File: config.mk
export PLATFORM = ihp-sg13g2
export DESIGN_NAME = mux_ctrl_seq
export DESIGN_NICKNAME = d
export VERILOG_FILES = /design/src/rtl/mux_ctrl_pkg.sv /design/src/rtl/mux_seq_table.sv /design/src/rtl/mux_ctrl_seq.sv
export SDC_FILE = /design/constraint.sdc
export NUM_CORES = 1
export LEC_CHECK = 0
export BUFFER_PORTS_ARGS = -buffer_cell sg13g2_buf_2
export CORE_ASPECT_RATIO = 0.9
export CORE_UTILIZATION = 50
export DETAILED_ROUTE_END_ITERATION = 7
export PLACE_DENSITY = 0.74
export SYNTH_ARGS = -nofsm -noshare
export SYNTH_HDL_FRONTEND = slang
export SYNTH_HIERARCHICAL = 1
export SYNTH_SLANG_ARGS = --single-unit
File: constraint.sdc
create_clock -name SYS_CLK -period 6.7 [get_ports SYS_CLK]
set_input_delay 0.335 -clock SYS_CLK [delete_from_list [all_inputs] [get_ports SYS_CLK]]
set_output_delay 0.335 -clock SYS_CLK [all_outputs]
set_load 0.1 [all_outputs]
File: src/rtl/mux_ctrl_pkg.sv
`default_nettype none
// ============================================================================
// Module      : mux_ctrl_pkg
// Description : Shared definitions for the programmable mux select sequencer:
//               default sizes, the row-end index helper and the reference
//               select patterns for mode 0 and mode 1.
// Revision    : 1.0 - initial release
// ============================================================================
package mux_ctrl_pkg;

    localparam int N_MODE_DEF    = 4;
    localparam int SEQ_DEPTH_DEF = 16;

    // Reference select patterns; the last index is the final valid entry.
    localparam int c_mode0_len       = 12;
    localparam int c_mode0_pat [12]  = '{0, 1, 2, 3, 4, 5, 1, 0, 3, 2, 5, 4};
    localparam int c_mode0_last      = 11;
    localparam int c_mode1_len       = 3;
    localparam int c_mode1_pat [3]   = '{0, 3, 4};
    localparam int c_mode1_last      = 2;

    // Index of the last output column of a row. A kernel wider than the
    // padded picture would give a negative index; clamp it to zero so the
    // row counter then wraps on every update.
    function automatic logic [31:0] row_last_f(
        input logic [31:0] pic,
        input logic [31:0] pad,
        input logic [31:0] kern
    );
        logic [31:0] span;
        span = pic + (pad << 1);
        return (span < kern) ? 32'd0 : (span - kern);
    endfunction

endpackage
`default_nettype wire

File: src/rtl/mux_seq_table.sv
`default_nettype none
// ============================================================================
// Module      : mux_seq_table
// Description : Per-mode select table and last-index register file. Entry
//               and last-index writes may occur in the same cycle. Reads are
//               combinational, so a write is visible from the next cycle.
// Revision    : 1.0 - initial release
// Ports       : SYS_CLK, SYS_RST       clock, sync active-high reset
//               wr_tab_en/wr_len_en    entry / last-index write strobes
//               wr_mode, wr_addr       write target mode and entry index
//               wr_sel, wr_last        entry data, last-index data
//               rd_mode, rd_ptr        read mode and entry index
//               rd_sel, rd_last        selected entry, last index of rd_mode
// ============================================================================
module mux_seq_table #(
    parameter int N_MODE    = 4,
    parameter int SEQ_DEPTH = 16,
    parameter int SEL_W     = 3,
    parameter int PTR_W     = 4,
    parameter int MODE_W    = 2
) (
    input  logic              SYS_CLK,
    input  logic              SYS_RST,
    input  logic              wr_tab_en,
    input  logic              wr_len_en,
    input  logic [MODE_W-1:0] wr_mode,
    input  logic [PTR_W-1:0]  wr_addr,
    input  logic [SEL_W-1:0]  wr_sel,
    input  logic [PTR_W-1:0]  wr_last,
    input  logic [MODE_W-1:0] rd_mode,
    input  logic [PTR_W-1:0]  rd_ptr,
    output logic [SEL_W-1:0]  rd_sel,
    output logic [PTR_W-1:0]  rd_last
);

    logic [SEL_W-1:0] r_tab  [N_MODE][SEQ_DEPTH];
    logic [PTR_W-1:0] r_last [N_MODE];

    always_ff @(posedge SYS_CLK) begin
        if (SYS_RST) begin
            for (int m = 0; m < N_MODE; m++) begin
                r_last[m] <= '0;
                for (int e = 0; e < SEQ_DEPTH; e++) begin
                    r_tab[m][e] <= '0;
                end
            end
        end else begin
            if (wr_tab_en) begin
                r_tab[wr_mode][wr_addr] <= wr_sel;
            end
            if (wr_len_en) begin
                r_last[wr_mode] <= wr_last;
            end
        end
    end

    assign rd_sel  = r_tab[rd_mode][rd_ptr];
    assign rd_last = r_last[rd_mode];

endmodule
`default_nettype wire

File: src/rtl/mux_ctrl_seq.sv
`default_nettype none
// ============================================================================
// Module      : mux_ctrl_seq
// Description : Programmable select sequencer for the input-buffer N:1 mux.
//               Steps a per-mode pointer through a run-time loaded select
//               table on each ctrl_update_i, with a row-end counter that can
//               restart the pointer per mode.
// Revision    : 1.0 - initial release
// Ports       : SYS_CLK, SYS_RST       clock, sync active-high reset
//               mode_i                 one-hot mode, lowest bit wins, 0 = idle
//               ctrl_update_i          advance one select step
//               ctrl_reset_i           restart pointer and row counter
//               pic_size_i, padding_i, kernel_i  row geometry
//               cfg_we_i, cfg_len_we_i entry / last-index writes
//               cfg_mode_i, cfg_addr_i, cfg_data_i  write target and data
//               row_rst_en_i           per-mode pointer restart at row end
//               ctrl_mux_o             registered mux select
//               row_end_o, seq_wrap_o  one-cycle event pulses
//               cfg_err_o              sticky illegal-write flag
// ============================================================================
module mux_ctrl_seq
    import mux_ctrl_pkg::*;
#(
    parameter int N_SEL     = 6,
    parameter int SEQ_DEPTH = SEQ_DEPTH_DEF,
    parameter int N_MODE    = N_MODE_DEF,
    parameter int PIC_W     = 6,
    localparam int SEL_W    = (N_SEL > 1) ? $clog2(N_SEL) : 1,
    localparam int PTR_W    = (SEQ_DEPTH > 1) ? $clog2(SEQ_DEPTH) : 1,
    localparam int MODE_W   = (N_MODE > 1) ? $clog2(N_MODE) : 1,
    localparam int DATA_W   = (SEL_W > PTR_W) ? SEL_W : PTR_W
) (
    input  logic              SYS_CLK,
    input  logic              SYS_RST,
    input  logic [N_MODE-1:0] mode_i,
    input  logic              ctrl_update_i,
    input  logic              ctrl_reset_i,
    input  logic [PIC_W-1:0]  pic_size_i,
    input  logic [1:0]        padding_i,
    input  logic [3:0]        kernel_i,
    input  logic              cfg_we_i,
    input  logic              cfg_len_we_i,
    input  logic [MODE_W-1:0] cfg_mode_i,
    input  logic [PTR_W-1:0]  cfg_addr_i,
    input  logic [DATA_W-1:0] cfg_data_i,
    input  logic [N_MODE-1:0] row_rst_en_i,
    output logic [SEL_W-1:0]  ctrl_mux_o,
    output logic              row_end_o,
    output logic              seq_wrap_o,
    output logic              cfg_err_o
);

    localparam int RC_W = PIC_W + 2;

    logic [PTR_W-1:0]  r_ptr;
    logic [RC_W-1:0]   r_rcnt;
    logic [MODE_W-1:0] r_am;
    logic              r_mode_vld;
    logic [SEL_W-1:0]  r_mux;
    logic              r_row_end;
    logic              r_seq_wrap;
    logic              r_err;

    logic [MODE_W-1:0] w_am;
    logic              w_mode_vld;
    logic              w_mode_chg;
    logic [RC_W-1:0]   w_row_last;
    logic              w_row_hit;
    logic [PTR_W-1:0]  w_ptr_next;
    logic              w_wrap;
    logic [SEL_W-1:0]  w_rd_sel;
    logic [PTR_W-1:0]  w_last;
    logic              w_mode_ok;
    logic              w_sel_ok;
    logic              w_len_ok;
    logic              w_tab_we;
    logic              w_len_we;
    logic              w_err_set;

    // Active mode: scan downward so the lowest set bit is the one kept.
    always_comb begin
        w_am       = '0;
        w_mode_vld = 1'b0;
        for (int i = N_MODE - 1; i >= 0; i--) begin
            if (mode_i[i]) begin
                w_am       = MODE_W'(i);
                w_mode_vld = 1'b1;
            end
        end
    end

    // Idle counts as its own "mode" so entering or leaving idle restarts too.
    assign w_mode_chg = (w_mode_vld != r_mode_vld) ||
                        (w_mode_vld && (w_am != r_am));

    assign w_row_last = RC_W'(row_last_f(32'(pic_size_i), 32'(padding_i),
                                         32'(kernel_i)));
    assign w_row_hit  = ctrl_update_i && (r_rcnt == w_row_last);

    always_comb begin
        w_ptr_next = r_ptr;
        w_wrap     = 1'b0;
        if (ctrl_reset_i) begin
            w_ptr_next = '0;
        end else if (w_row_hit && row_rst_en_i[w_am]) begin
            w_ptr_next = '0;
        end else if (ctrl_update_i && (r_ptr >= w_last)) begin
            // >= rather than == so shrinking last below ptr still wraps.
            w_ptr_next = '0;
            w_wrap     = w_mode_vld;
        end else if (ctrl_update_i) begin
            w_ptr_next = r_ptr + PTR_W'(1);
        end
        if (!w_mode_vld || w_mode_chg) begin
            w_ptr_next = '0;
        end
    end

    // Each write is screened on its own; an illegal one is dropped and
    // latches the error flag.
    assign w_mode_ok = (32'(cfg_mode_i) < 32'(N_MODE));
    assign w_sel_ok  = (32'(cfg_data_i) < 32'(N_SEL));
    assign w_len_ok  = (32'(cfg_data_i) < 32'(SEQ_DEPTH));
    assign w_tab_we  = cfg_we_i     && w_mode_ok && w_sel_ok;
    assign w_len_we  = cfg_len_we_i && w_mode_ok && w_len_ok;
    assign w_err_set = (cfg_we_i     && !(w_mode_ok && w_sel_ok)) ||
                       (cfg_len_we_i && !(w_mode_ok && w_len_ok));

    mux_seq_table #(
        .N_MODE    (N_MODE),
        .SEQ_DEPTH (SEQ_DEPTH),
        .SEL_W     (SEL_W),
        .PTR_W     (PTR_W),
        .MODE_W    (MODE_W)
    ) u_table (
        .SYS_CLK   (SYS_CLK),
        .SYS_RST   (SYS_RST),
        .wr_tab_en (w_tab_we),
        .wr_len_en (w_len_we),
        .wr_mode   (cfg_mode_i),
        .wr_addr   (cfg_addr_i),
        .wr_sel    (cfg_data_i[SEL_W-1:0]),
        .wr_last   (cfg_data_i[PTR_W-1:0]),
        .rd_mode   (w_am),
        .rd_ptr    (w_ptr_next),
        .rd_sel    (w_rd_sel),
        .rd_last   (w_last)
    );

    always_ff @(posedge SYS_CLK) begin
        if (SYS_RST) begin
            r_ptr      <= '0;
            r_rcnt     <= '0;
            r_am       <= '0;
            r_mode_vld <= 1'b0;
            r_mux      <= '0;
            r_row_end  <= 1'b0;
            r_seq_wrap <= 1'b0;
            r_err      <= 1'b0;
        end else begin
            r_ptr      <= w_ptr_next;
            r_am       <= w_am;
            r_mode_vld <= w_mode_vld;
            r_mux      <= w_mode_vld ? w_rd_sel : '0;
            r_row_end  <= w_row_hit && !ctrl_reset_i;
            r_seq_wrap <= w_wrap;
            if (w_err_set) begin
                r_err <= 1'b1;
            end
            if (ctrl_reset_i || w_row_hit) begin
                r_rcnt <= '0;
            end else if (ctrl_update_i) begin
                r_rcnt <= r_rcnt + RC_W'(1);
            end
        end
    end

    assign ctrl_mux_o = r_mux;
    assign row_end_o  = r_row_end;
    assign seq_wrap_o = r_seq_wrap;
    assign cfg_err_o  = r_err;

endmodule
`default_nettype wire

==> results of run 1 <==
-- per-stage QoR --
stage / std cells / hold slack [ps] / instance area [sq um] / power, W
2_1_floorplan: 1440 / 277 / 25400 / 0.00200
3_3_place_gp: 1472 / 280 / 25600 / 0.00204
3_5_place_dp: 1472 / 289 / 25600 / 0.00205
4_1_cts: 1514 / 153 / 27200 / 0.00325
5_1_grt: 1514 / 148 / 27200 / 0.00332
6_report: 1514 / 175 / 27200 / 0.00325
-- layer usage --
metal	share of wire [%]	vias up	routed length (um)
Metal5	0	-	0
Metal4	2.0	0	884
Metal3	46	158	20000
Metal2	52	4223	22800
Metal1	-	4795	-
-- area by class of cell --
cell class / count / area share, %
clock buffer: 42 / 6.19
multi-input combinational: 844 / 41.8
tie: 229 / 6.10
timing repair buffer: 150 / 4.30
sequential: 229 / 41.2
inverter: 20 / 0.406
-- kinds of logic after synthesis --
logic type	share of synthesized area [%]
xor gates and xnor gates	1.59
buffers and inverters	4.89
other	0.0610
AOI/OAI and AO/OA	3.08
DFF	47.2
muxes	24.5
and+or+nand+nor	18.8
-- Yosys cell counts --
cell and number:
nand3_1 32, o21ai_1 13, and2_1 45, nor4_2 4, or4_1 4, nand2_1 58, xnor2_1 20, xor2_1 6
nand3b_1 5, or3_1 3, inv_2 1, nor2b_2 1, mux2_1 203, a22oi_1 9, buf_2 36, buf_1 69
nor4_1 15, a21o_1 6, nand4_1 9, dlygate4sd1_1 1, nor2_1 43, inv_1 19, or2_1 4, a221oi_1 11
or2_2 2, buf_4 8, nor2b_1 212, nor2_2 6, dfrbpq_1 229, mux4_1 56, and3_1 4, tiehi 2
nor3_2 1, a21oi_1 31, nor3_1 19, buf_8 4, or3_2 2, and4_2 2, nand2b_1 18
-- registers in the layout, summed over array words and instances (netlist names) --
signal and cells:
u_table/r_tab 192, r_mode_vld 1, row_end_o 1, seq_wrap_o 1, r_rcnt 8, r_am 2
ctrl_mux_o 3, cfg_err_o 1, u_table/r_last 16, r_ptr 4
-- worst reg2reg max path, stage delays in order, from the launching register on --
cell      delay (ps)
dfrbpq_1         210
mux4_1           170
nor2b_1          120
nor2_1            50
o21ai_1           80
a221oi_1          90
o21ai_1          150
nand4_1          350
nor4_1          1040
buf_1            510
mux4_1           350
mux4_1           220
mux2_1           120
nand2b_1          40
nand3_1           80
and2_1            80
-- report_power, final --
part	internal (W)	total (W)	switching (W)
Clock	0.000802	0.00121	0.000412
Combinational	0.0000667	0.000171	0.000104
Sequential	0.00186	0.00186	0.00000282
-- final timing paths --
path	startpoint	endpoint	slack, ps
max	mode_i[2]	ctrl_mux_o[1]$_SDFF_PP0_	2430
min	mode_i[0]	r_am[0]$_SDFF_PP0_	180
max reg2reg	u_table/r_last[0][0]$_SDFFCE_PN0P_	ctrl_mux_o[1]$_SDFF_PP0_	2910
min reg2reg	u_table/r_last[3][0]$_DFFE_PP_	u_table/r_last[3][0]$_DFFE_PP_	300
==> flow_metrics.env, run 1 <==
export IMPL_status="completed"
export IMPL_syn_inst=1213
export IMPL_core_area_sq_mm=0.0468
export IMPL_dpl_hpwl_um=34000
export IMPL_synth_area_sq_mm=0.0238
export IMPL_cts_root_buf="buf_8"
export IMPL_clk_latency_ps=290
export IMPL_slowest_stage="nor4_1"
export IMPL_port_buffers=41
export IMPL_synth_area_per_cell_sq_um=19.6
export IMPL_rsz0062_at_grt="no"
export IMPL_dieArea_sq_mm=0.0641
export IMPL_clock_skew_ps=6.66
export IMPL_required_ps=6880
export IMPL_yosysUniqueCellTypes=39
export IMPL_fmax_mhz=234
export IMPL_startpoint_type="input port"
export IMPL_via_count=9176
export IMPL_initial_core_util_pct=50.8
export IMPL_grt_max_degree=9
export IMPL_die_y_um=242
export IMPL_viasPerCell=6.06
export IMPL_metal4_usage_pct=0.195
export IMPL_drt_pass1_iterations=5
export IMPL_leakage_nw=1380
export IMPL_dpl_worst_slack_ps=2140
export IMPL_path_buf_inv=4
export IMPL_r2r_cells=15
export IMPL_synth_seq_area_share_pct=47.2
export IMPL_chipWidth_um=265
export IMPL_setup_violations=0
export IMPL_yosys_top_cells_area="dfrbpq_1 (47%), mux2_1 (15%), mux4_1 (9.0%)"
export IMPL_rows=54
export IMPL_grt_usage_pct=9.04
export IMPL_max_stage_delay_ps=1040
export IMPL_power_density_mw_per_mm2=119
export IMPL_cts_max_level=3
export IMPL_worstMarginPinSlew_ps=1220
export IMPL_cts_inserted_buffers=38
export IMPL_cp_cell_sequence="buf_2 -> inv_1 -> a21oi_1 -> nor2_1 -> buf_1 -> mux4_1 -> nor2_1 -> o21ai_1 -> a221oi_1 -> o21ai_1 -> nand4_1 -> nor4_1 -> buf_1 -> mux4_1 -> mux4_1 -> mux2_1 -> nand2b_1 -> nand3_1 -> and2_1"
export IMPL_metal2_usage_pct=21.5
export IMPL_cts_sinks=229
export IMPL_clk_pin_slew_worst_paths_ps=30
export IMPL_drc_errors=0
export IMPL_final_cell_mix="dfrbpq_1 (229), tiehi (229), nor2b_1 (212)"
export IMPL_gp_congestion=0.455
export IMPL_worst_slack_ps=2430
export IMPL_drv_cap=0
export IMPL_seq_area_sq_mm=0.0112
export IMPL_worstSetupEndpointType="register"
export IMPL_tapCellCount=0
export IMPL_synth_seq_cells=229
export IMPL_ir_worst_vdd_v=0.00180
export IMPL_clk_path_buf_depth=3
export IMPL_layout_drive_gt1_share_pct=7.00
export IMPL_hold_viol_final=0
export IMPL_multi_input_area_sq_mm=0.0114
export IMPL_critPathKind="input port to register"
export IMPL_fin_crit_ps=4270
export IMPL_drv_slew=0
export IMPL_dr_first_iter_drc_count=554
export IMPL_ios=42
export IMPL_timing_setup_tns_ps=0
export IMPL_drt_wl_total_um=43700
export IMPL_synth_top_area_share_pct=47.2
export IMPL_grt_pass1_vias=9853
export IMPL_yosysTopAreaCell="dfrbpq_1"
export IMPL_wl_per_cell_um=28.9
export IMPL_postCtsHoldBufs=0
export IMPL_crit_arrival_ps=4450
export IMPL_gr_usage_metal3_pct=15.0
export IMPL_post_route_util_pct=58.2
export IMPL_grt_pass1_wl_um=68400
export IMPL_hold_depth=2
export IMPL_drv_fanout=0
export IMPL_cts_setup_buffers=0
export IMPL_worst_path_most_repeated_cell="mux4_1"
export IMPL_hold_class="input port to register"
export IMPL_crit_cells=19
export IMPL_antenna_found_initial=0
export IMPL_grt_busiest_layer="Metal2"
export IMPL_cp_top_family="simple AND/OR/NAND/NOR gates"
export IMPL_areaGrowthSynthToFinish_pct=14.5
export IMPL_fin_nets=1548
export IMPL_cts_tree="built"
export IMPL_fillers=2401
export IMPL_slew_headroom_pct=51.4
export IMPL_cp_max_fo=8
export IMPL_ctsResizeCount=0
export IMPL_diodes=0
export IMPL_fin_crit_sh_pct=63.8
export IMPL_postRouteAntennaNets=0
export IMPL_overflow=0
export IMPL_synth_warnings=4
Note: power is estimated with default switching activity, not from simulation.
==> run 2, diff against run 1 <==
ABC_AREA = 1   (was default)
PLACE_DENSITY = 0.77   (was 0.74)
clock period = 3.86 ns   (was 6.7 ns; I/O delays follow)
==> run 2 against run 1 <==
Routed wire length rose by 4.3%. Synthesized area fell by 3.3%. Final area fell by 4.3%. Sequential share of layout area rose by 1.9 points. Cell count rose by 22%.
==> flow_metrics.env, run 2 <==
export IMPL_cp_top_family="buffers and inverters"
export IMPL_reg_top3="u_table/r_tab (192), u_table/r_last (16), r_rcnt (8)"
export IMPL_dr_first_iter_drc_count=655
export IMPL_status="completed"
export IMPL_worst_path_most_repeated_cell="nand2_1"
export IMPL_synthTopCellsByCount="nand3_1 (379), o21ai_1 (231), dfrbpq_1 (229)"
export IMPL_worstMarginPinSlew_ps=420
export IMPL_grt_pass1_vias=10995
export IMPL_tapCellCount=0
export IMPL_layout_drive_gt1_share_pct=7.64
export IMPL_viasPerCell=6.04
export IMPL_cts_inserted_buffers=38
export IMPL_largest_register_ffs=192
export IMPL_clk_pin_slew_worst_paths_ps=30
export IMPL_via_count=11155
export IMPL_cts_tree="built"
export IMPL_cts_max_level=3
export IMPL_hold_viol_final=0
export IMPL_synth_area_sq_mm=0.0230
export IMPL_synth_seq_cells=229
export IMPL_rsz0062_at_grt="no"
export IMPL_drc_errors=0
export IMPL_areaGrowthSynthToFinish_pct=13.3
export IMPL_clk_latency_ps=300
export IMPL_worst_hold_slack_ps=93.4
export IMPL_diodes=0
export IMPL_synth_top_area_share_pct=48.8
export IMPL_grt_pass1_wl_um=71300
export IMPL_final_cell_mix="nand3_1 (379), o21ai_1 (231), dfrbpq_1 (229), tiehi (229), nand2_1 (199)"
export IMPL_power_w=0.00566
export IMPL_drv_cap=0
export IMPL_fin_crit_sh_pct=81.9
export IMPL_regMostFlops="u_table/r_tab"
export IMPL_leakage_nw=1320
export IMPL_crit_arrival_ps=3330
export IMPL_fin_nets=1880
export IMPL_overflow=0
export IMPL_port_buffers=41
export IMPL_slowest_stage="buf_1"
export IMPL_core_area_sq_mm=0.0452
export IMPL_synth_warnings=4
export IMPL_startpoint_type="input port"
export IMPL_ctsResizeCount=0
export IMPL_yosysUniqueCellTypes=31
export IMPL_initial_core_util_pct=50.9
export IMPL_wl_per_cell_um=24.7
export IMPL_worst_slack_ps=699
export IMPL_yosysMostFrequentCell="nand3_1"
export IMPL_synth_area_per_cell_sq_um=15.0
export IMPL_dieArea_sq_mm=0.0623
export IMPL_ios=42
export IMPL_setup_violations=0
export IMPL_final_common_cell="nand3_1"
export IMPL_required_ps=4030
export IMPL_ys_flop_type="dfrbpq_1"
export IMPL_chipWidth_um=261
export IMPL_slew_headroom_pct=83.3
export IMPL_drt_wl_total_um=45600
export IMPL_ir_worst_vdd_v=0.00552
export IMPL_antenna_found_initial=0
export IMPL_syn_inst=1535
export IMPL_hold_class="input port to register"
export IMPL_cts_sinks=229
export IMPL_timing_setup_tns_ps=0
export IMPL_power_density_mw_per_mm2=217
export IMPL_clock_skew_ps=8.99
export IMPL_dpl_worst_slack_ps=486
export IMPL_synth_seq_area_share_pct=48.8
export IMPL_worstSetupEndpointType="register"
export IMPL_yosysTopAreaCell="dfrbpq_1"
export IMPL_path_buf_inv=11
export IMPL_fmax_mhz=316
export IMPL_dpl_hpwl_um=34400
export IMPL_postRouteAntennaNets=0
export IMPL_clk_path_buf_depth=3
export IMPL_yosys_top_cells_area="dfrbpq_1 (49%), nand3_1 (15%), o21ai_1 (9.1%)"
export IMPL_max_stage_delay_ps=190
export IMPL_fin_crit_ps=3160
export IMPL_critPathKind="input port to register"
export IMPL_gp_congestion=0.474
export IMPL_rows=53
export IMPL_grt_max_degree=9
export IMPL_grt_usage_pct=9.49
export IMPL_cp_max_fo=8
export IMPL_postCtsHoldBufs=0
export IMPL_die_y_um=239
export IMPL_cts_root_buf="buf_8"
export IMPL_cts_setup_buffers=0
export IMPL_drv_fanout=0
export IMPL_drt_pass1_iterations=4
export IMPL_drv_slew=0
[run 2: changes by cell type after synthesis, sizes merged, moves of 7 or more]
| cell | change |
|---|---|
| a221oi | -11 |
| nand2 | +180 |
| nand2b | +35 |
| o21ai | +218 |
| and2 | -37 |
| nor4 | -18 |
| nand3 | +347 |
| mux4 | -56 |
| a21oi | +17 |
| mux2 | -203 |
| nor2b | -194 |
| inv | +74 |
| nand4 | -7 |
| buf | +19 |
[run 2: metrics by stage]
step | instances | utilization [%] | area [sq um]
after floorplan | 1762 | - | 24700
after global placement | 1804 | 53.9 | 24400
after detailed placement | 1804 | 53.9 | 24400
after CTS | 1846 | 57.7 | 26100
after global routing | 1846 | 57.7 | 26100
final | 1846 | 57.7 | 26100
[run 2: where the power goes]
part | switching [W] | internal [W]
clock network | 0.000720 | 0.00139
registers | 0.00000565 | 0.00323
logic | 0.000220 | 0.0000840
[run 2: cells by family (layout without fill, tap and decap cells)]
| kind of cell | after synthesis | after routing | synth area share (%) |
|---|---|---|---|
| AOI/OAI and AO/OA | 287 | 287 | 11.4 |
| DFF | 229 | 229 | 48.8 |
| and+or+nand+nor | 766 | 766 | 28.9 |
| xor gates and xnor gates | 21 | 21 | 1.32 |
| other | 2 | 229 | 0.0631 |
| buffers and inverters | 230 | 314 | 9.57 |
[run 2: path summary, 6_finish.rpt]
| check | from | endpoint | slack (ps) | cells after the start |
|---|---|---|---|---|
| max | mode_i[2] | ctrl_mux_o[1]$_SDFF_PP0_ | 700 | 34 |
| min | cfg_data_i[3] | u_table/r_last[3][3]$_DFFE_PP_ | 90 | 3 |
| max reg2reg | u_table/r_last[2][1]$_SDFFCE_PN0P_ | ctrl_mux_o[1]$_SDFF_PP0_ | 1230 | 26 |
| min reg2reg | u_table/r_tab[2][27]$_SDFFCE_PN0P_ | u_table/r_tab[2][27]$_SDFFCE_PN0P_ | 290 | 2 |
[run 2: final cells by class]
type	count	area, sq um
clock buffer	42	1690
fill	2435	19100
inverter	94	543
multi-input combinational	1074	9580
sequential	229	11200
tie	229	1660
timing repair buffer	178	1380
[run 2: worst min-delay path: cells and delay by family]
kind | cells | cell delay [ps]
buffers and inverters | 1 | 70
AND/OR/NAND/NOR | 1 | 50
AO/OA/AOI/OAI | 1 | 40
[run 2: layer usage]
layer	wire length [um]	global-route usage, %
Metal5	13	0
Metal4	2080	0.304
Metal3	20400	15.4
Metal2	23100	23.0
